==> src/rtl/mem_port_arbiter_if.sv <==
// Bus bundle between the pipeline requesters (IF and MEM stage), the
// arbiter and the single-ported unified memory.
//   i_*   : instruction fetch request / grant / response
//   d_*   : data access request / grant / error / response
//   mem_* : memory issue port (addr, write data, write enable) and read data
// Modports:
//   slave  : arbiter view (requests and mem_rdata in; grants, responses, issue out)
//   master : environment view (requesters plus memory), the mirror of slave
interface mem_port_arbiter_if #(
    parameter int DATA_W = 32,
    parameter int ADDR_W = 32
);
    logic              i_req;
    logic [ADDR_W-1:0] i_addr;
    logic              i_gnt;
    logic              i_rvalid;
    logic [DATA_W-1:0] i_rdata;

    logic              d_req;
    logic              d_we;
    logic [ADDR_W-1:0] d_addr;
    logic [DATA_W-1:0] d_wdata;
    logic              d_gnt;
    logic              d_err;
    logic              d_rvalid;
    logic [DATA_W-1:0] d_rdata;

    logic [ADDR_W-1:0] mem_addr;
    logic [DATA_W-1:0] mem_wd;
    logic              mem_we;
    logic [DATA_W-1:0] mem_rdata;

    modport slave (
        input  i_req, i_addr, d_req, d_we, d_addr, d_wdata, mem_rdata,
        output i_gnt, i_rvalid, i_rdata, d_gnt, d_err, d_rvalid, d_rdata,
               mem_addr, mem_wd, mem_we
    );

    modport master (
        output i_req, i_addr, d_req, d_we, d_addr, d_wdata, mem_rdata,
        input  i_gnt, i_rvalid, i_rdata, d_gnt, d_err, d_rvalid, d_rdata,
               mem_addr, mem_wd, mem_we
    );
endinterface

==> src/rtl/mem_port_arbiter.sv <==
// Arbitrates the single memory port between instruction fetch and data access.
// Data wins by default; IF is forced through once data has won STARVE_LIMIT
// consecutive cycles while IF was waiting. Read responses (one cycle after
// issue) are tagged back to the requester that issued them.
// Ports:
//   clk    : clock, all state on posedge
//   reset  : synchronous, active-high; blocks grants and responses while high
//   bus    : mem_port_arbiter_if.slave (requests, grants, responses, memory port)
module mem_port_arbiter #(
    parameter int DATA_W       = 32,
    parameter int ADDR_W       = 32,
    parameter int STARVE_LIMIT = 4,
    parameter int CNT_W        = 4
) (
    input  logic                   clk,
    input  logic                   reset,
    mem_port_arbiter_if.slave      bus
);

    typedef enum logic [1:0] {
        RESP_NONE  = 2'd0,
        RESP_INSTR = 2'd1,
        RESP_DATA  = 2'd2
    } resp_e;

    localparam logic [CNT_W-1:0] LIMIT   = CNT_W'(STARVE_LIMIT);
    localparam logic [CNT_W-1:0] CNT_MAX = '1;

    resp_e            resp_src_q, resp_src_d;
    logic [CNT_W-1:0] starve_cnt_q, starve_cnt_d;

    logic force_i;
    logic data_win;
    logic if_win;
    logic d_aligned;

    always_comb begin
        force_i   = (STARVE_LIMIT != 0) && (starve_cnt_q >= LIMIT);
        d_aligned = (bus.d_addr[1:0] == 2'b00);

        // Data keeps priority unless IF is both waiting and starved.
        data_win  = !reset && bus.d_req && (!force_i || !bus.i_req);
        if_win    = !reset && bus.i_req && !data_win;

        bus.i_gnt    = if_win;
        bus.d_gnt    = data_win;
        bus.d_err    = data_win && !d_aligned;
        bus.mem_we   = data_win && d_aligned && bus.d_we;
        bus.mem_addr = data_win ? bus.d_addr : bus.i_addr;
        bus.mem_wd   = bus.d_wdata;

        // Gated by reset so an in-flight response vanishes in the reset cycle itself.
        bus.i_rvalid = !reset && (resp_src_q == RESP_INSTR);
        bus.d_rvalid = !reset && (resp_src_q == RESP_DATA);
        bus.i_rdata  = bus.mem_rdata;
        bus.d_rdata  = bus.mem_rdata;
    end

    always_comb begin
        resp_src_d = RESP_NONE;
        if (if_win) begin
            resp_src_d = RESP_INSTR;
        end else if (data_win && d_aligned && !bus.d_we) begin
            resp_src_d = RESP_DATA;
        end

        starve_cnt_d = starve_cnt_q;
        if (if_win || !bus.i_req) begin
            starve_cnt_d = '0;
        end else if (data_win && (starve_cnt_q != CNT_MAX)) begin
            starve_cnt_d = starve_cnt_q + 1'b1;
        end
    end

    always_ff @(posedge clk) begin
        if (reset) begin
            resp_src_q   <= RESP_NONE;
            starve_cnt_q <= '0;
        end else begin
            resp_src_q   <= resp_src_d;
            starve_cnt_q <= starve_cnt_d;
        end
    end

endmodule

==> src/flat_wrapper.sv <==
// flat-port wrapper written by rule: the top's interface ports become plain ports
module mem_port_arbiter_flat 
#(
    parameter int DATA_W       = 32,
    parameter int ADDR_W       = 32,
    parameter int STARVE_LIMIT = 4,
    parameter int CNT_W        = 4
)
  (clk, reset, bus_i_req, bus_i_addr, bus_d_req, bus_d_we, bus_d_addr, bus_d_wdata, bus_mem_rdata, bus_i_gnt, bus_i_rvalid, bus_i_rdata, bus_d_gnt, bus_d_err, bus_d_rvalid, bus_d_rdata, bus_mem_addr, bus_mem_wd, bus_mem_we);
  mem_port_arbiter_if #(.DATA_W(DATA_W), .ADDR_W(ADDR_W)) bus_i ();
  input  logic clk;
  input  logic reset;
  input wire logic [$bits(bus_i.i_req)-1:0] bus_i_req;
  input wire logic [$bits(bus_i.i_addr)-1:0] bus_i_addr;
  input wire logic [$bits(bus_i.d_req)-1:0] bus_d_req;
  input wire logic [$bits(bus_i.d_we)-1:0] bus_d_we;
  input wire logic [$bits(bus_i.d_addr)-1:0] bus_d_addr;
  input wire logic [$bits(bus_i.d_wdata)-1:0] bus_d_wdata;
  input wire logic [$bits(bus_i.mem_rdata)-1:0] bus_mem_rdata;
  output wire logic [$bits(bus_i.i_gnt)-1:0] bus_i_gnt;
  output wire logic [$bits(bus_i.i_rvalid)-1:0] bus_i_rvalid;
  output wire logic [$bits(bus_i.i_rdata)-1:0] bus_i_rdata;
  output wire logic [$bits(bus_i.d_gnt)-1:0] bus_d_gnt;
  output wire logic [$bits(bus_i.d_err)-1:0] bus_d_err;
  output wire logic [$bits(bus_i.d_rvalid)-1:0] bus_d_rvalid;
  output wire logic [$bits(bus_i.d_rdata)-1:0] bus_d_rdata;
  output wire logic [$bits(bus_i.mem_addr)-1:0] bus_mem_addr;
  output wire logic [$bits(bus_i.mem_wd)-1:0] bus_mem_wd;
  output wire logic [$bits(bus_i.mem_we)-1:0] bus_mem_we;
  assign bus_i.i_req = bus_i_req;
  assign bus_i.i_addr = bus_i_addr;
  assign bus_i.d_req = bus_d_req;
  assign bus_i.d_we = bus_d_we;
  assign bus_i.d_addr = bus_d_addr;
  assign bus_i.d_wdata = bus_d_wdata;
  assign bus_i.mem_rdata = bus_mem_rdata;
  assign bus_i_gnt = bus_i.i_gnt;
  assign bus_i_rvalid = bus_i.i_rvalid;
  assign bus_i_rdata = bus_i.i_rdata;
  assign bus_d_gnt = bus_i.d_gnt;
  assign bus_d_err = bus_i.d_err;
  assign bus_d_rvalid = bus_i.d_rvalid;
  assign bus_d_rdata = bus_i.d_rdata;
  assign bus_mem_addr = bus_i.mem_addr;
  assign bus_mem_wd = bus_i.mem_wd;
  assign bus_mem_we = bus_i.mem_we;
  mem_port_arbiter #(.DATA_W(DATA_W), .ADDR_W(ADDR_W), .STARVE_LIMIT(STARVE_LIMIT), .CNT_W(CNT_W)) u_core (.clk(clk), .reset(reset), .bus(bus_i));
endmodule
==> config.mk <==
export PLATFORM = asap7
export DESIGN_NAME = mem_port_arbiter_flat
export DESIGN_NICKNAME = d
export VERILOG_FILES = /design/src/rtl/mem_port_arbiter_if.sv /design/src/rtl/mem_port_arbiter.sv /design/src/flat_wrapper.sv
export SDC_FILE = /design/constraint.sdc
export NUM_CORES = 1
export LEC_CHECK = 0
export BUFFER_PORTS_ARGS = -buffer_cell BUFx2_ASAP7_75t_R
export CORE_MARGIN = 1
export CORE_UTILIZATION = 32
export CORNER = WC
export DETAILED_ROUTE_END_ITERATION = 12
export GPL_TIMING_DRIVEN = 0
export PLACE_DENSITY = 0.92
export SYNTH_ARGS = -nofsm -noshare
export SYNTH_HDL_FRONTEND = slang
export SYNTH_SLANG_ARGS = --single-unit
==> constraint.sdc <==
# times in ps, capacitances in fF
create_clock -name clk -period 460 [get_ports clk]
set_input_delay 46 -clock clk [delete_from_list [all_inputs] [get_ports clk]]
set_output_delay 46 -clock clk [all_outputs]
set_load 1 [all_outputs]
==> asap7_excerpts/config.mk <==
# Some lines of asap7/config.mk
# The design's config.mk overrides what is set with ?=.
export DONT_USE_CELLS          = *x1p*_ASAP7* *xp*_ASAP7*
export DONT_USE_CELLS          += SDF* ICG*
export MIN_ROUTING_LAYER       ?= M2
export MIN_CLK_ROUTING_LAYER   ?= M4
export MAX_ROUTING_LAYER       ?= M7
==> asap7_excerpts/tech.lef <==
# Some lines of asap7/lef/asap7_tech_1x_201209.lef
LAYER M2
  TYPE ROUTING ;
  DIRECTION HORIZONTAL ;
  WIDTH 0.018 ;
  PITCH 0.045 0.036 ;
END M2
LAYER M3
  TYPE ROUTING ;
  DIRECTION VERTICAL ;
  PITCH 0.036 ;
  WIDTH 0.018 ;
END M3
LAYER M4
  TYPE ROUTING ;
  DIRECTION HORIZONTAL ;
  PITCH 0.048 ;
  WIDTH 0.024 ;
END M4
LAYER M5
  TYPE ROUTING ;
  DIRECTION VERTICAL ;
  PITCH 0.048 ;
  WIDTH 0.024 ;
END M5
LAYER M6
  TYPE ROUTING ;
  DIRECTION HORIZONTAL ;
  PITCH 0.064 ;
  WIDTH 0.032 ;
END M6
LAYER M7
  TYPE ROUTING ;
  DIRECTION VERTICAL ;
  PITCH 0.064 ;
  WIDTH 0.032 ;
  TYPE ROUTING ;
  DIRECTION VERTICAL ;
END M7
# Some lines of asap7/lef/asap7sc7p5t_28_R_1x_220121a.lef
SITE asap7sc7p5t
  CLASS CORE ;
  SIZE 0.054 BY 0.270 ;
END asap7sc7p5t
==> asap7_excerpts/setRC.tcl <==
# Some lines of asap7/setRC.tcl
# Resistance in kohm and capacitance in fF, per um of wire. Final timing uses extracted values instead.
set_layer_rc -layer M2 -resistance 4.62311E-02 -capacitance 1.84542E-01
set_layer_rc -layer M3 -resistance 3.63251E-02 -capacitance 1.53955E-01
set_layer_rc -layer M4 -resistance 2.03083E-02 -capacitance 1.89434E-01
set_layer_rc -layer M5 -resistance 1.93005E-02 -capacitance 1.71593E-01
set_layer_rc -layer M6 -resistance 1.18619E-02 -capacitance 1.76146E-01
set_layer_rc -layer M7 -resistance 1.25311E-02 -capacitance 1.47030E-01
set_wire_rc -signal -resistance 3.23151E-02 -capacitance 1.73323E-01
set_wire_rc -clock -resistance 5.13971E-02 -capacitance 1.44549E-01
==> asap7_excerpts/cells.lib <==
/* Excerpt of the cell library that the flow read, with its values unchanged. Cells: for some kinds
   of gate, the type with the most total area after synthesis of run 1. Some cells of the worst
   setup path after synthesis of run 1 are included. Some of that path's arcs have their delay
   table, with only the index points near the path's slews and loads. Where several tables fit an
   arc's edges, the slowest sets its delay; tables that set no delay on this path are left out. All
   files have the units and conditions of the first. Other cells, attributes and tables are omitted.
   */
/* asap7/lib/NLDM/asap7sc7p5t_AO_RVT_SS_nldm_211120.lib.gz */
library (asap7sc7p5t_AO_RVT_SS_nldm_211120) {
  delay_model : table_lookup;
  capacitive_load_unit (1,ff);
  leakage_power_unit : "1pW";
  time_unit : "1ps";
  voltage_unit : "1V";
  nom_temperature : 100;
  nom_voltage : 0.63;
  operating_conditions (PVT_0P63V_100C) {
    process : 1;
    temperature : 100;
    voltage : 0.63;
  }
  lu_table_template (delay_template_7x7_x1) {
    variable_1 : input_net_transition;
    variable_2 : total_output_net_capacitance;
  }
  cell (AO211x2_ASAP7_75t_R) {
    area : 0.23328;
    pin (Y) {
      direction : output;
      function : "(A1 * A2) + (B) + (C)";
      timing () {
        related_pin : "A2";
        timing_sense : positive_unate;
        timing_type : combinational;
        cell_rise (delay_template_7x7_x1) {
          index_1 ("10, 20, 40");
          index_2 ("5.76, 11.52, 23.04");
          values ( \
            "56.1355, 75.4286, 112.796", \
            "58.6712, 77.9808, 115.346", \
            "63.8, 83.1844, 120.535" \
          );
        }
      }
    }
    pin (A1) {
      direction : input;
      capacitance : 0.843544;
      rise_capacitance : 0.834482;
      fall_capacitance : 0.843544;
    }
    pin (A2) {
      direction : input;
      capacitance : 0.793978;
      rise_capacitance : 0.789468;
      fall_capacitance : 0.793978;
    }
    pin (B) {
      direction : input;
      capacitance : 0.768002;
      rise_capacitance : 0.759513;
      fall_capacitance : 0.768002;
    }
    pin (C) {
      direction : input;
      capacitance : 0.807729;
      rise_capacitance : 0.807729;
      fall_capacitance : 0.805662;
    }
  }
  cell (AO22x2_ASAP7_75t_R) {
    area : 0.1458;
    leakage_power () {
      value : 2634.74;
    }
    pin (Y) {
      direction : output;
      function : "(A1 * A2) + (B1 * B2)";
      timing () {
        related_pin : "A2";
        timing_sense : positive_unate;
        timing_type : combinational;
        when : "(A1 * !B1 * B2)";
        cell_rise (delay_template_7x7_x1) {
          index_1 ("20, 40");
          index_2 ("1.44, 2.88");
          values ( \
            "36.7082, 42.6879", \
            "43.5504, 49.5259" \
          );
        }
      }
    }
    pin (A1) {
      direction : input;
      capacitance : 0.470834;
      rise_capacitance : 0.470834;
      fall_capacitance : 0.46931;
    }
    pin (A2) {
      direction : input;
      capacitance : 0.516788;
      rise_capacitance : 0.513191;
      fall_capacitance : 0.516788;
    }
    pin (B1) {
      direction : input;
      capacitance : 0.504317;
      rise_capacitance : 0.504317;
      fall_capacitance : 0.497997;
    }
    pin (B2) {
      direction : input;
      capacitance : 0.543511;
      rise_capacitance : 0.543511;
      fall_capacitance : 0.543232;
    }
  }
}
/* asap7/lib/NLDM/asap7sc7p5t_INVBUF_RVT_SS_nldm_220122.lib.gz */
library (asap7sc7p5t_INVBUF_RVT_SS_nldm_211120) {
  lu_table_template (delay_template_7x7_x1) {
    variable_1 : input_net_transition;
    variable_2 : total_output_net_capacitance;
  }
  cell (BUFx2_ASAP7_75t_R) {
    area : 0.0729;
    leakage_power () {
      value : 1885.9;
    }
    pin (Y) {
      direction : output;
      function : "A";
    }
    pin (A) {
      direction : input;
      capacitance : 0.5065;
      rise_capacitance : 0.5065;
      fall_capacitance : 0.506375;
    }
  }
  cell (BUFx6f_ASAP7_75t_R) {
    area : 0.1458;
    pin (Y) {
      direction : output;
      function : "A";
      timing () {
        related_pin : "A";
        timing_sense : positive_unate;
        timing_type : combinational;
        cell_rise (delay_template_7x7_x1) {
          index_1 ("20, 40, 80");
          index_2 ("2.88, 5.76, 11.52");
          values ( \
            "26.0903, 29.8465, 36.5101", \
            "32.6793, 36.4116, 43.1712", \
            "41.9632, 45.89, 52.7456" \
          );
        }
      }
    }
    pin (A) {
      direction : input;
      capacitance : 1.11924;
      rise_capacitance : 1.11924;
      fall_capacitance : 1.11802;
    }
  }
}
/* asap7/lib/NLDM/asap7sc7p5t_SEQ_RVT_SS_nldm_220123.lib */
library (asap7sc7p5t_SEQ_RVT_SS_nldm_220123) {
  lu_table_template (delay_template_7x7) {
    variable_1 : input_net_transition;
    variable_2 : total_output_net_capacitance;
  }
  cell (DFFHQNx1_ASAP7_75t_R) {
    area : 0.2916;
    leakage_power () {
      value : 3148.24;
    }
    pin (QN) {
      direction : output;
      function : "IQN";
      timing () {
        related_pin : "CLK";
        timing_sense : non_unate;
        timing_type : rising_edge;
        cell_fall (delay_template_7x7) {
          index_1 ("5, 10, 20");
          index_2 ("0.72, 1.44");
          values ( \
            "68.9433, 77.2515", \
            "70.7562, 79.0601", \
            "74.375, 82.6789" \
          );
        }
      }
    }
    pin (CLK) {
      direction : input;
      capacitance : 0.446638;
      rise_capacitance : 0.446567;
      fall_capacitance : 0.446638;
    }
    pin (D) {
      direction : input;
      capacitance : 0.524726;
      rise_capacitance : 0.524726;
      fall_capacitance : 0.518657;
    }
    ff (IQN,IQNN) {
      clocked_on : "CLK";
      next_state : "!D";
    }
  }
}
/* asap7/lib/NLDM/asap7sc7p5t_SIMPLE_RVT_SS_nldm_211120.lib.gz */
library (asap7sc7p5t_SIMPLE_RVT_SS_nldm_211120) {
  lu_table_template (delay_template_7x7_x1) {
    variable_1 : input_net_transition;
    variable_2 : total_output_net_capacitance;
  }
  cell (AND3x1_ASAP7_75t_R) {
    area : 0.08748;
    leakage_power () {
      value : 1507.8;
    }
    pin (Y) {
      direction : output;
      function : "(A * B * C)";
    }
    pin (A) {
      direction : input;
      capacitance : 0.548668;
      rise_capacitance : 0.547046;
      fall_capacitance : 0.548668;
    }
    pin (B) {
      direction : input;
      capacitance : 0.511133;
      rise_capacitance : 0.511133;
      fall_capacitance : 0.501984;
    }
    pin (C) {
      direction : input;
      capacitance : 0.510343;
      rise_capacitance : 0.510343;
      fall_capacitance : 0.499426;
    }
  }
  cell (NAND2x1_ASAP7_75t_R) {
    area : 0.08748;
    pin (Y) {
      direction : output;
      function : "(!A) + (!B)";
      timing () {
        related_pin : "A";
        timing_sense : negative_unate;
        timing_type : combinational;
        cell_rise (delay_template_7x7_x1) {
          index_1 ("20, 40");
          index_2 ("1.44, 2.88");
          values ( \
            "25.1208, 34.5319", \
            "32.5429, 42.1174" \
          );
        }
      }
    }
    pin (A) {
      direction : input;
      capacitance : 0.924899;
      rise_capacitance : 0.924899;
      fall_capacitance : 0.89242;
    }
    pin (B) {
      direction : input;
      capacitance : 0.924444;
      rise_capacitance : 0.924352;
      fall_capacitance : 0.924444;
    }
  }
}
* After elaboration in Yosys (flattened, before gate mapping)
Cells that the tools add are included.
** Operators by class
- Add/sub/neg operators :: 1
- Reductions and logical operators :: 22
- Equality and inequality tests :: 3
- Magnitude comparators :: 1
- Muxes and demuxes :: 3
** Operators by type and width (number)
- $mux W32 :: 1
- $logic_and A1 B1 Y1 :: 11
- $logic_not A1 Y1 :: 6
- $add A4 B1 Y4 const B :: 1
- $ge A4 B3 Y1 const B :: 1
- $ne A4 B4 Y1 const B :: 1
- $reduce_or A2 Y1 :: 2
- $eq A2 B1 Y1 const B :: 1
- $eq A2 B2 Y1 const B :: 1
- $logic_not A2 Y1 :: 1
- $logic_or A1 B1 Y1 :: 2
- $mux W2 :: 1
- $mux W1 :: 1
** Storage, ports and cells
- Input bits :: 133
- Register bits :: 6
- Word-level logic and storage cells :: 33
- Output and inout bits :: 134

* Logic depth before layout (Yosys ltp)
Gate-level depths: netlist of run 1.
- Depth in word-level cells :: 8
- Gate-level depth with buffers :: 5
- Depth with buffers taken out :: 3

* Least setup slack after synthesis of run 1
OpenSTA, ideal clock, no wires.
- Path type :: flip-flop to output port
- Start point :: reg u_core.starve_cnt_q[3]
- End point :: out bus_mem_addr[12]
- Stages on the path, launching flop included :: 5
- Arrival :: 246.1 ps
- Buffers on the path :: 1
- Setup slack :: 167.9 ps
- Required time :: 414.0 ps
- Path through :: DFFHQNx1 > NAND2x1 > AO211x2 > BUFx6f > AO22x2
** Between the ends
- Cells in the longest elaborated chain, start to end :: 5
** RTL lines
- start: declaration :: RTL line mem_port_arbiter.sv:30 : logic [CNT_W-1:0] starve_cnt_q, starve_cnt_d;
- start signal: assignment :: RTL line mem_port_arbiter.sv:81 : starve_cnt_q <= starve_cnt_d;
- $ge A4 B3 Y1 :: RTL line mem_port_arbiter.sv:38 : force_i = (STARVE_LIMIT != 0) && (starve_cnt_q >= LIMIT);
- $logic_not A1 Y1 :: RTL line mem_port_arbiter.sv:42 : data_win = !reset && bus.d_req && (!force_i || !bus.i_req);
- $logic_or A1 B1 Y1 :: RTL line mem_port_arbiter.sv:42
- $logic_and A1 B1 Y1 :: RTL line mem_port_arbiter.sv:42
- $mux W32 :: RTL line mem_port_arbiter.sv:49 : bus.mem_addr = data_win ? bus.d_addr : bus.i_addr;
- end: declaration :: RTL line flat_wrapper.sv:27 : output wire logic [$bits(bus_i.mem_addr)-1:0] bus_mem_addr;
Every way passes these cells.

* Final worst setup path of run 1
- Start point :: reg u_core.starve_cnt_q[3]
- End point :: out bus_mem_addr[17]
Same word-level chain as after synthesis.

* Cells and area after synthesis of run 1, for the excerpt's cell types
** Instances and area
- BUFx2 :: number 102, total area 7.436 um^2
- AO22x2 :: number 28, total area 4.082 um^2
- AND3x1 :: number 36, total area 3.149 um^2
- DFFHQNx1 :: number 6, total area 1.750 um^2
- BUFx6f :: number 4, total area 0.583 um^2
- AO211x2 :: number 1, total area 0.233 um^2
- NAND2x1 :: number 2, total area 0.175 um^2
- other types (10) :: number 26, total area 2.318 um^2
- all cells :: number 205, total area 19.727 um^2

* Worst setup path after synthesis of run 1, arc by arc
OpenSTA, ideal clock, no wires.
** Start of the path
- Path type :: flip-flop to output port
- Launch clock arrival :: 0.0 ps
** Arc by arc
- DFFHQNx1 :: arc CLK to QN, edges rise to fall, input transition 0.0 ps, load capacitance 1.33 fF, cell delay 74.2 ps, output arrival 74.2 ps
- NAND2x1 :: arc A to Y, edges fall to rise, input transition 38.6 ps, load capacitance 1.71 fF, cell delay 33.9 ps, output arrival 108.0 ps
- AO211x2 :: arc A2 to Y, edges rise to rise, input transition 39.7 ps, load capacitance 5.89 fF, cell delay 64.2 ps, output arrival 172.2 ps
- BUFx6f :: arc A to Y, edges rise to rise, input transition 51.1 ps, load capacitance 5.60 fF, cell delay 38.8 ps, output arrival 211.0 ps
- AO22x2 :: arc A2 to Y, edges rise to rise, input transition 20.7 ps, load capacitance 1.00 fF, cell delay 35.1 ps, output arrival 246.1 ps
** At the end point
- Arrival :: 246.1 ps
- Required time :: 414.0 ps
- Setup slack :: 167.9 ps

==> key figures, run 1 <==
Status
  • Run status: completed

Finish
  • Filler Cell Count: 333
  • Ratio of cells with drive above 1 in the final layout: 84.8%
  • Cell area after layout: 36.2 um^2
  • Ant. Diodes: 0
  • Final net count: around 540
  • Area growth, synth to finish: 83.7%

Yosys
  • Distinct cells, synth: 17
  • Main synth FF type: DFFHQNx1
  • Gate count after technology mapping: a little over 200
  • Ranking of synthesized cells by area: BUFx2 38%, AO22x2 21%, AND3x1 16%
  • Mapped Area: between 15 and 20 um^2
  • Post-synthesis sequential area ratio: 8.87%
  • Async set-reset flop share out of synthesis: 0%
  • Synth top area share: a little under two fifths
  • Most frequent cell after synthesis: BUFx2
  • Synth area leader: BUFx2
  • Post-synthesis net count: 338
  • Commonest cells in the netlist: 102 x BUFx2, 36 x AND3x1, 28 x AO22x2
  • Syn Area/Cell: a little under 0.1 um^2
  • Yosys reg bits: 6
  • Synthesis Warnings: 1

Placement
  • Post-DP HPWL: around 790 um
  • Routability cong.: around 0.53
  • PortBufs: 201
  • Post-DP Area: 36.0 um^2

Routing
  • Top layer in use: M5
  • Routed Antenna Nets: 0
  • DRC viols: 0
  • M3 WL: ~340 um
  • Vias post-DR: 2,600
  • DR vias/cell: between 5 and 6
  • WL/cell: 1.85 um
  • DR iter-0 viols: 20
  • DRT Pass-1 Iters: 4
  • M2 WL: between 200 and 300 um
  • M4 Wirelength: between 150 and 200 um
  • Wirelength, routed: between 800 and 900 um

Global route
  • Tot GR Track Use: between 10% and 20%
  • Largest net degree at the start of global routing: 11
  • Vias in the first global route: between 2,000 and 3,000
  • First-pass GRT wire length: 1250 um
  • Grt total ovfl: 0

Worst setup path
  • Reg2reg setup slack: 210 ps
  • Reg2reg path depth: 3
  • Crit. End Element: output port
  • RR Startpoint: u_core.starve_cnt_q[3]
  • Reg-to-reg endpoint: u_core.resp_src_q[0]
  • Startpoint types: flop
  • Required @ worst endpoint: 414 ps
  • Worst path arrival time: roughly 350 ps
  • CP max FO: 10
  • Crit path kind: flop to output port

Hold path
  • Hold path endpoint: u_core.resp_src_q[0]
  • Hold_sp: bus_i_req
  • Worst hold path class: input pin to flop
  • Worst Hold Depth: 2

Power
  • Power Dens Cells: ~2200 nW/um^2
  • Lkg Pwr: approximately 430 nW
  • Total power: between 70 and 80 uW
  • Peak VDD IR: approximately 0.59 mV

STA
  • Setup Skew: ~2.2 ps
  • RSZ-0062 raised after global routing: no
  • FMAX: roughly 2.5 GHz
  • Final count of hold timing violations: 0
  • Total negative setup slack: 0 ps
  • Final period util: a little under nine tenths
  • Max-slew violations: 0
  • Final min period: about 390 ps
  • Normalized max-slew margin: 76.7%
  • Final setup viols: 0
  • Hold Worst Slack: approximately 33 ps
  • Worst slew pin tran: ~75 ps

Clocking
  • Clk sink count: 6
  • Worst skew pair latency: a little over 50 ps
  • Post-cts repair resize count: 0
  • Clock-pin slew on the worst setup and hold paths: ~19 ps
  • Hold-fix buffers, CTS: 0
  • Post-CTS Setup Bufs: 0
  • CTS tree: built
  • Number of buffers created by CTS: 3
  • CTS root buffer: BUFx2
  • Max clock buf depth: 2
  • CTS HTree Levels: 1

Floorplanning
  • DIE AREA: ~97 um^2
  • Io pins: ~270
  • Die H: between 9 and 10 um
  • Row cnt: 28
  • Die span in x: between 9 and 10 um
  • Core Area: 58.8 um^2
  • Starting density of the core: around a third

Job
  • Max cap viols: 0
-- worst max-delay path, stage by stage, from the launching register on --
cell      delay (ps)
DFFHQNx1          83
NAND2x1           35
AO211x2           68
BUFx6f            43
AO22x2            36
BUFx2             28
-- layout make-up --
cell class | count | area, um^2 | share of cell area [%]
tie cells | 1 | 0.0437 | 0.121
multi-input cells | 82 | 9.29 | 25.6
plain buffers | 110 | 8.37 | 23.1
clock buffers | 3 | 0.219 | 0.604
repair buffers | 201 | 14.7 | 40.4
inverters | 6 | 0.277 | 0.765
well taps | 56 | 1.63 | 4.51
flip-flops and latches | 6 | 1.75 | 4.83
-- routing by layer --
metal,up-vias,GRT usage [%]
M5,0,7.72
M3,331,17.7
M2,1122,18.0
M4,129,6.70
M7,-,0
M1,1018,-
M6,0,0
-- logic make-up after synthesis --
family / count (synthesis) / synth area share [%]
DFF: 6 / 8.87
xor gates and xnor gates: 1 / 0.813
AOI/OAI and AO/OA: 33 / 24.5
buffers and inverters: 116 / 43.8
other: 1 / 0.222
and+or+nand+nor: 48 / 21.7
-- worst max-delay path by stage --
stage	start	end	slack [ps]	depth (start not counted)
2_1_floorplan	u_core.starve_cnt_q[3]	bus_mem_addr[12]	168	4
3_3_place_gp	u_core.starve_cnt_q[2]	bus_mem_addr[17]	128	5
3_5_place_dp	u_core.starve_cnt_q[3]	bus_mem_addr[17]	124	5
4_1_cts	u_core.starve_cnt_q[2]	bus_mem_addr[17]	65	5
5_1_grt	u_core.starve_cnt_q[2]	bus_mem_addr[17]	51	5
6_report	u_core.starve_cnt_q[3]	bus_mem_addr[17]	67	5
-- sequential cells by signal, indices dropped and copies added (netlist names) --
signal / count
u_core.resp_src_q: 2
u_core.starve_cnt_q: 4
-- through the flow --
stage          instances  util, %  worst slack [ps]
3_3_place_gp         462     61.3               128
4_1_cts              465     61.6              64.8
5_1_grt              465     61.6              51.3
6_report             465     61.6              66.9
2_1_floorplan        205        -               168
3_5_place_dp         462     61.3               124
-- cells in the final DEF (no fill, tap or decap), drive strengths merged --
cell | synthesis | final
INV | 6 | 6
DFFHQN | 6 | 6
AND3 | 36 | 36
XOR2 | 1 | 1
TIELO | 1 | 1
AO211 | 1 | 1
AND5 | 1 | 1
AND4 | 4 | 4
AO22 | 32 | 32
AND2 | 2 | 2
NOR2 | 3 | 3
BUF | 110 | 314
NAND2 | 2 | 2
-- power by group --
part           internal (mW)  switching [mW]  total, mW  leakage (nW)
sequential            0.0125        0.000199     0.0127          16.1
clock                0.00514         0.00415    0.00929          2.83
combinational         0.0363          0.0200     0.0567           409
Power figures use the tool's default switching activity.
==> run 2: changes to the inputs <==
Settings changed: PLACE_DENSITY 0.92 to not set, PLACE_DENSITY_LB_ADDON set to 0.05, SKIP_LAST_GASP set to 1.
==> run 2 against run 1 <==
Clock-buffer cell count unchanged. First-iteration DRC count grew to 2.8 times the previous value. Flip-flop and latch count unchanged. Cell area is the same. Worst setup slack got worse by 1.8 ps. Largest cell class unchanged. Sequential power is essentially flat. Final cell count is the same. Highest routed layer unchanged. Non-clock buffer count did not move. Largest power group unchanged.
==> key figures, run 2 (synthesis results as in run 1) <==
Status
  • Run status: completed

Clocking
  • Worst skew pair latency: 52 ps (about the same)
  • Max clock buf depth: 2 (unchanged)
  • Number of buffers created by CTS: 3 (unchanged)
  • Post-CTS Setup Bufs: 0 (unchanged)
  • Post-cts repair resize count: 0 (unchanged)
  • CTS root buffer: BUFx2
  • CTS HTree Levels: 1 (unchanged)
  • CTS tree: built
  • Hold-fix buffers, CTS: 0 (unchanged)
  • Clk sink count: 6 (unchanged)
  • Clock-pin slew on the worst setup and hold paths: 19 ps (about the same)

Power
  • Power Dens Cells: 2170 nW/um^2 (-0.14%)
  • Lkg Pwr: 428 nW (unchanged)
  • Peak VDD IR: 0.523 mV (-11%)

Finish
  • Area growth, synth to finish: 83.7% (unchanged)
  • Util after Layout: 61.6% (unchanged)
  • Most frequent cells in the layout: 306 x BUFx2, 36 x AND3x1, 28 x AO22x2, 6 x DFFHQNx1, 5 x INVx1
  • Commonest non-fill, non-tap cell in the layout: BUFx2
  • Final net count: 544 (unchanged)
  • Largest register FFs: 4 (unchanged)
  • Ratio of cells with drive above 1 in the final layout: 84.8% (unchanged)
  • Regs by FF count: u_core.starve_cnt_q (4), u_core.resp_src_q (2)
  • Multi-input gate area: 9.29 um^2 (unchanged)
  • Filler Cell Count: 389 (+17%)
  • Ant. Diodes: 0 (unchanged)
  • Non-filler instance count after layout: 465 (unchanged)
  • Sequential Area: 1.75 um^2 (unchanged)
  • Most flop-heavy register: u_core.starve_cnt_q

STA
  • Final period util: 85.8% (+0.38 points)
  • Max-slew violations: 0 (unchanged)
  • FMAX: 2.53 GHz (-0.45%)
  • RSZ-0062 raised after global routing: no
  • Final count of hold timing violations: 0 (unchanged)
  • Final min period: 395 ps (+1.76 ps)
  • Total negative setup slack: 0 ps (unchanged)
  • Normalized max-slew margin: 76.9% (+0.26 points)
  • Final setup viols: 0 (unchanged)
  • Setup Skew: 2.49 ps (+0.288 ps)
  • Worst slew pin tran: 73.8 ps (-0.840 ps)
  • Final worst slack: 65.1 ps (-1.76 ps)

Routing
  • M3 WL: 312 um (-6.9%)
  • DRT Pass-1 Iters: 2 (-2)
  • Vias post-DR: 2,590 (-0.38%)
  • WL/cell: 1.80 um (-2.2%)
  • Routed Antenna Nets: 0 (unchanged)
  • DR iter-0 viols: 56 (+180%)
  • M2 WL: 271 um (+6.7%)
  • M4 Wirelength: 149 um (-3.2%)
  • DR vias/cell: 5.57 (-0.38%)
  • Wirelength, routed: 839 um (-2.2%)
  • DRC viols: 0 (unchanged)

Placement
  • PortBufs: 201 (unchanged)
  • Cells after DPL: 462 (unchanged)
  • Dpl ws: 122 ps (-2.31 ps)
  • Routability cong.: 0.562 (+5.4%)
  • Post-DP HPWL: 775 um (-1.6%)

Worst setup path
  • Slowest cell on crit path: DFFHQNx1
  • Startpoint types: flop
  • Crit. End Element: output port
  • Reg-to-reg endpoint: u_core.resp_src_q[0]
  • Reg2reg path depth: 3 (unchanged)
  • Reg2reg setup slack: 208 ps (-3 ps)
  • Worst path max stage delay: 85 ps (+3 ps)
  • CP max FO: 10 (unchanged)
  • Worst path arrival time: 349 ps (+2 ps)
  • Crit path kind: flop to output port
  • RR Startpoint: u_core.starve_cnt_q[3]
  • Ordered list of cells on the worst path: NAND2x1, AO211x2, BUFx6f, AO22x2, BUFx2
  • Required @ worst endpoint: 414 ps (about the same)

Hold path
  • Hold path endpoint: u_core.starve_cnt_q[1]
  • Worst Hold Depth: 2 (unchanged)
  • Worst hold path class: input pin to flop
  • Hold_sp: bus_i_req

Floorplanning
  • Io pins: 267 (unchanged)
  • Row cnt: 28 (unchanged)
  • Die span in x: 9.85 um (unchanged)
  • Core Area: 58.8 um^2 (unchanged)
  • Die H: 9.85 um (unchanged)
  • Starting density of the core: 33.6% (unchanged)
  • DIE AREA: 97.0 um^2 (unchanged)

Global route
  • First-pass GRT wire length: 1230 um (-2.0%)
  • Largest net degree at the start of global routing: 11 (unchanged)
  • Grt total ovfl: 0 (unchanged)
  • Tot GR Track Use: 9.75% (-0.32 points)
  • Vias in the first global route: 2,533 (-5.3%)

Job
  • Max cap viols: 0 (unchanged)
-- run 2: cell counts in the layout (fill, tap and decap cells not counted) --
No cell type changed its count.
-- run 2: metal layers --
metal / global-route usage [%] / up-vias / share of wire (%)
M2: 18.8 / 1157 / 32
M5: 6.46 / 0 / 13
M7: 0 / - / 0
M4: 6.91 / 124 / 18
M1: - / 1018 / -
M6: 0 / 0 / 0
M3: 16.4 / 291 / 37
-- run 2: final cells by class --
| cell class | count | area share [%] |
|---|---|---|
| multi-input combinational | 82 | 25.6 |
| timing repair buffer | 201 | 40.4 |
| inverter | 6 | 0.765 |
| buffer | 110 | 23.1 |
| clock buffer | 3 | 0.604 |
| tap | 56 | 4.51 |
| tie | 1 | 0.121 |
| sequential | 6 | 4.83 |
-- run 2: how the worst max path moves through the flow --
stage	startpoint	end
finish	u_core.starve_cnt_q[2]	bus_mem_addr[4]
global route	u_core.starve_cnt_q[2]	bus_mem_addr[19]
CTS	u_core.starve_cnt_q[2]	bus_mem_addr[12]
detailed placement	u_core.starve_cnt_q[2]	bus_mem_addr[18]
global placement	u_core.starve_cnt_q[3]	bus_mem_addr[12]
floorplan	u_core.starve_cnt_q[3]	bus_mem_addr[12]
-- run 2: power by group --
part	total, mW	switching (mW)	internal (mW)	leakage, nW
Sequential	0.0127	0.000197	0.0125	16.1
Combinational	0.0565	0.0198	0.0363	409
Clock	0.00934	0.00420	0.00514	2.83
Total	0.0786	0.0242	0.0539	428
-- run 2: through the flow --
step / area, um^2 / total power [mW] / hold WS (ps)
global route: 36.2 / 0.0820 / 31.5
finish: 36.2 / 0.0786 / 33.1
floorplan: 19.7 / 0.0422 / 48.9
detailed placement: 36.0 / 0.0700 / 92.1
global placement: 36.0 / 0.0698 / 91.0
CTS: 36.2 / 0.0793 / 32.7
-- run 2: worst max-delay path: cells and delay by family, from the launching register on --
kind	cells	cell delay (ps)
AO/OA/AOI/OAI	2	104
buffers and inverters	2	70
flip-flops	1	85
AND/OR/NAND/NOR	1	34
==> run 3: changes to the inputs <==
Settings changed: GPL_TIMING_DRIVEN 0 to 1.
==> run 3 against run 2 <==
Clock-buffer cell count stayed put. Maximum frequency is 7.2% lower. First-iteration DRC count is 54% lower. Sequential share of layout area is 3.3 points higher. Combinational power is 44% lower. Wire length is 30% lower. Clock power hardly changed. Largest cell class is now multi-input combinational cells. Highest routed layer is now M6.
==> key figures, run 3 (synthesis results as in run 1) <==
Status
  • Run status: completed

Worst setup path
  • Crit path kind: flop to output port
  • Required @ worst endpoint: 414 ps (about the same)
  • Worst path arrival time: 380 ps (+31 ps)
  • Reg2reg path depth: 3 (unchanged)
  • Crit. End Element: output port
  • Startpoint types: flop
  • CP max FO: 24 (+14)

STA
  • Total negative setup slack: 0 ps (unchanged)
  • Final count of hold timing violations: 0 (unchanged)
  • Worst slew pin tran: 131 ps (+57.5 ps)
  • Final worst slack: 34.3 ps (-30.9 ps)
  • RSZ-0062 raised after global routing: no
  • Max-slew violations: 0 (unchanged)
  • Final setup viols: 0 (unchanged)
  • Normalized max-slew margin: 59.0% (-18 points)
  • Setup Skew: 3.17 ps (+0.678 ps)
  • Final min period: 426 ps (+30.9 ps)
  • FMAX: 2.35 GHz (-7.2%)
  • Final period util: 92.5% (+6.7 points)

Power
  • Power Dens Cells: 2480 nW/um^2 (+14%)
  • Peak VDD IR: 0.605 mV (+16%)
  • Total power: 53.4 uW (-32%)
  • Lkg Pwr: 232 nW (-46%)

Floorplanning
  • Row cnt: 28 (unchanged)
  • Die H: 9.85 um (unchanged)
  • DIE AREA: 97.0 um^2 (unchanged)
  • Die span in x: 9.85 um (unchanged)
  • Io pins: 267 (unchanged)
  • Core Area: 58.8 um^2 (unchanged)
  • Starting density of the core: 33.6% (unchanged)

Clocking
  • Worst skew pair latency: 52 ps (about the same)
  • Clk sink count: 6 (unchanged)
  • Max clock buf depth: 2 (unchanged)
  • CTS root buffer: BUFx2
  • Hold-fix buffers, CTS: 0 (unchanged)
  • CTS tree: built
  • Clock-pin slew on the worst setup and hold paths: 20 ps (about the same)
  • CTS HTree Levels: 1 (unchanged)
  • Number of buffers created by CTS: 3 (unchanged)

Global route
  • Grt total ovfl: 0 (unchanged)
  • Vias in the first global route: 1,836 (-28%)
  • First-pass GRT wire length: 857 um (-30%)
  • Tot GR Track Use: 6.75% (-3.0 points)
  • Largest net degree at the start of global routing: 37 (+26)

Hold path
  • Worst Hold Depth: 3 (+1)
  • Worst hold path class: input pin to flop

Routing
  • DRT Pass-1 Iters: 2 (unchanged)
  • M4 Wirelength: 75 um (-50%)
  • DRC viols: 0 (unchanged)
  • Wirelength, routed: 591 um (-30%)
  • Routed Antenna Nets: 0 (unchanged)
  • WL/cell: 2.24 um (+24%)
  • M3 WL: 207 um (-34%)
  • DR iter-0 viols: 26 (-54%)
  • Vias post-DR: 1,785 (-31%)
  • DR vias/cell: 6.76 (+21%)
  • M2 WL: 190 um (-30%)

Placement
  • Post-DP Area: 21.1 um^2 (-41%)
  • Dpl ws: 74.8 ps (-47.3 ps)
  • PortBufs: 106 (-47%)
  • Routability cong.: 0.513 (-8.6%)
  • Post-DP HPWL: 467 um (-40%)

Finish
  • Util after Layout: 36.7% (-25 points)
  • Area growth, synth to finish: 9.31%
  • Largest register FFs: 4 (unchanged)
  • Ant. Diodes: 0 (unchanged)
  • Most flop-heavy register: u_core.starve_cnt_q
  • Filler Cell Count: 338 (-13%)
  • Regs by FF count: u_core.starve_cnt_q (4), u_core.resp_src_q (2)
  • Ratio of cells with drive above 1 in the final layout: 70.7% (-14 points)
  • Multi-input gate area: 9.52 um^2 (+2.5%)
  • Sequential Area: 1.75 um^2 (unchanged)
  • Most frequent cells in the layout: 109 x BUFx2, 36 x AND3x1, 28 x AO22x2, 6 x DFFHQNx1
  • Final net count: 343 (-37%)
  • Commonest non-fill, non-tap cell in the layout: BUFx2
  • Cell area after layout: 21.6 um^2 (-40%)

Job
  • Max cap viols: 0 (unchanged)
[run 3: cell types whose count changed in the layout (fill, tap and decap cells not counted)]
cell     change
BUFx2      -197
BUFx3        -3
BUFx6f       -2
AO211x2      +1
INVx1        -1
INVx2        +1
[run 3: area by class of cell]
class / count / area share (%)
clock buffer: 3 / 1.01
inverter: 6 / 1.35
multi-input combinational: 83 / 44.2
sequential: 6 / 8.11
tap: 56 / 7.57
tie: 1 / 0.203
timing repair buffer: 109 / 37.6
[run 3: routing by layer]
layer / part of all wire (%) / GRT usage (%)
M6: 0.68 / 0.869
M7: 0 / 0
M4: 13 / 3.29
M5: 19 / 7.72
M2: 32 / 12.0
M3: 35 / 10.5
[run 3: where the power goes]
group / internal, mW / total [mW] / switching [mW]
logic: 0.0188 / 0.0314 / 0.0124
clock network: 0.00514 / 0.00933 / 0.00418
registers: 0.0125 / 0.0127 / 0.000200
total: 0.0364 / 0.0534 / 0.0168
[run 3: path summary, 6_finish.rpt]
path	from	end	slack, ps
worst min register to register	u_core.starve_cnt_q[0]	u_core.starve_cnt_q[0]	98
worst max register to register	u_core.starve_cnt_q[3]	u_core.resp_src_q[0]	174
worst max-delay path	u_core.starve_cnt_q[2]	bus_mem_addr[23]	34
worst min-delay path	bus_d_we	u_core.resp_src_q[1]	36
[run 3: timing repair]
action,in CTS,in global routing
setup buffers,0,0
resized for setup,0,0
endpoints found under the hold margin,0,0
setup endpoints to repair,0,17
[run 3: metrics by stage]
step	std cells	hold slack, ps
after global placement	260	92.0
after CTS	263	35.0
after detailed placement	260	92.0
after floorplan	205	48.9
final	264	36.5
after global routing	264	37.8
[run 3: critical path: stages (launching register included)]
cell      delay [ps]
DFFHQNx1          83
NAND2x1           31
NAND2x1           71
BUFx6f            64
AO22x1            43
BUFx2             30
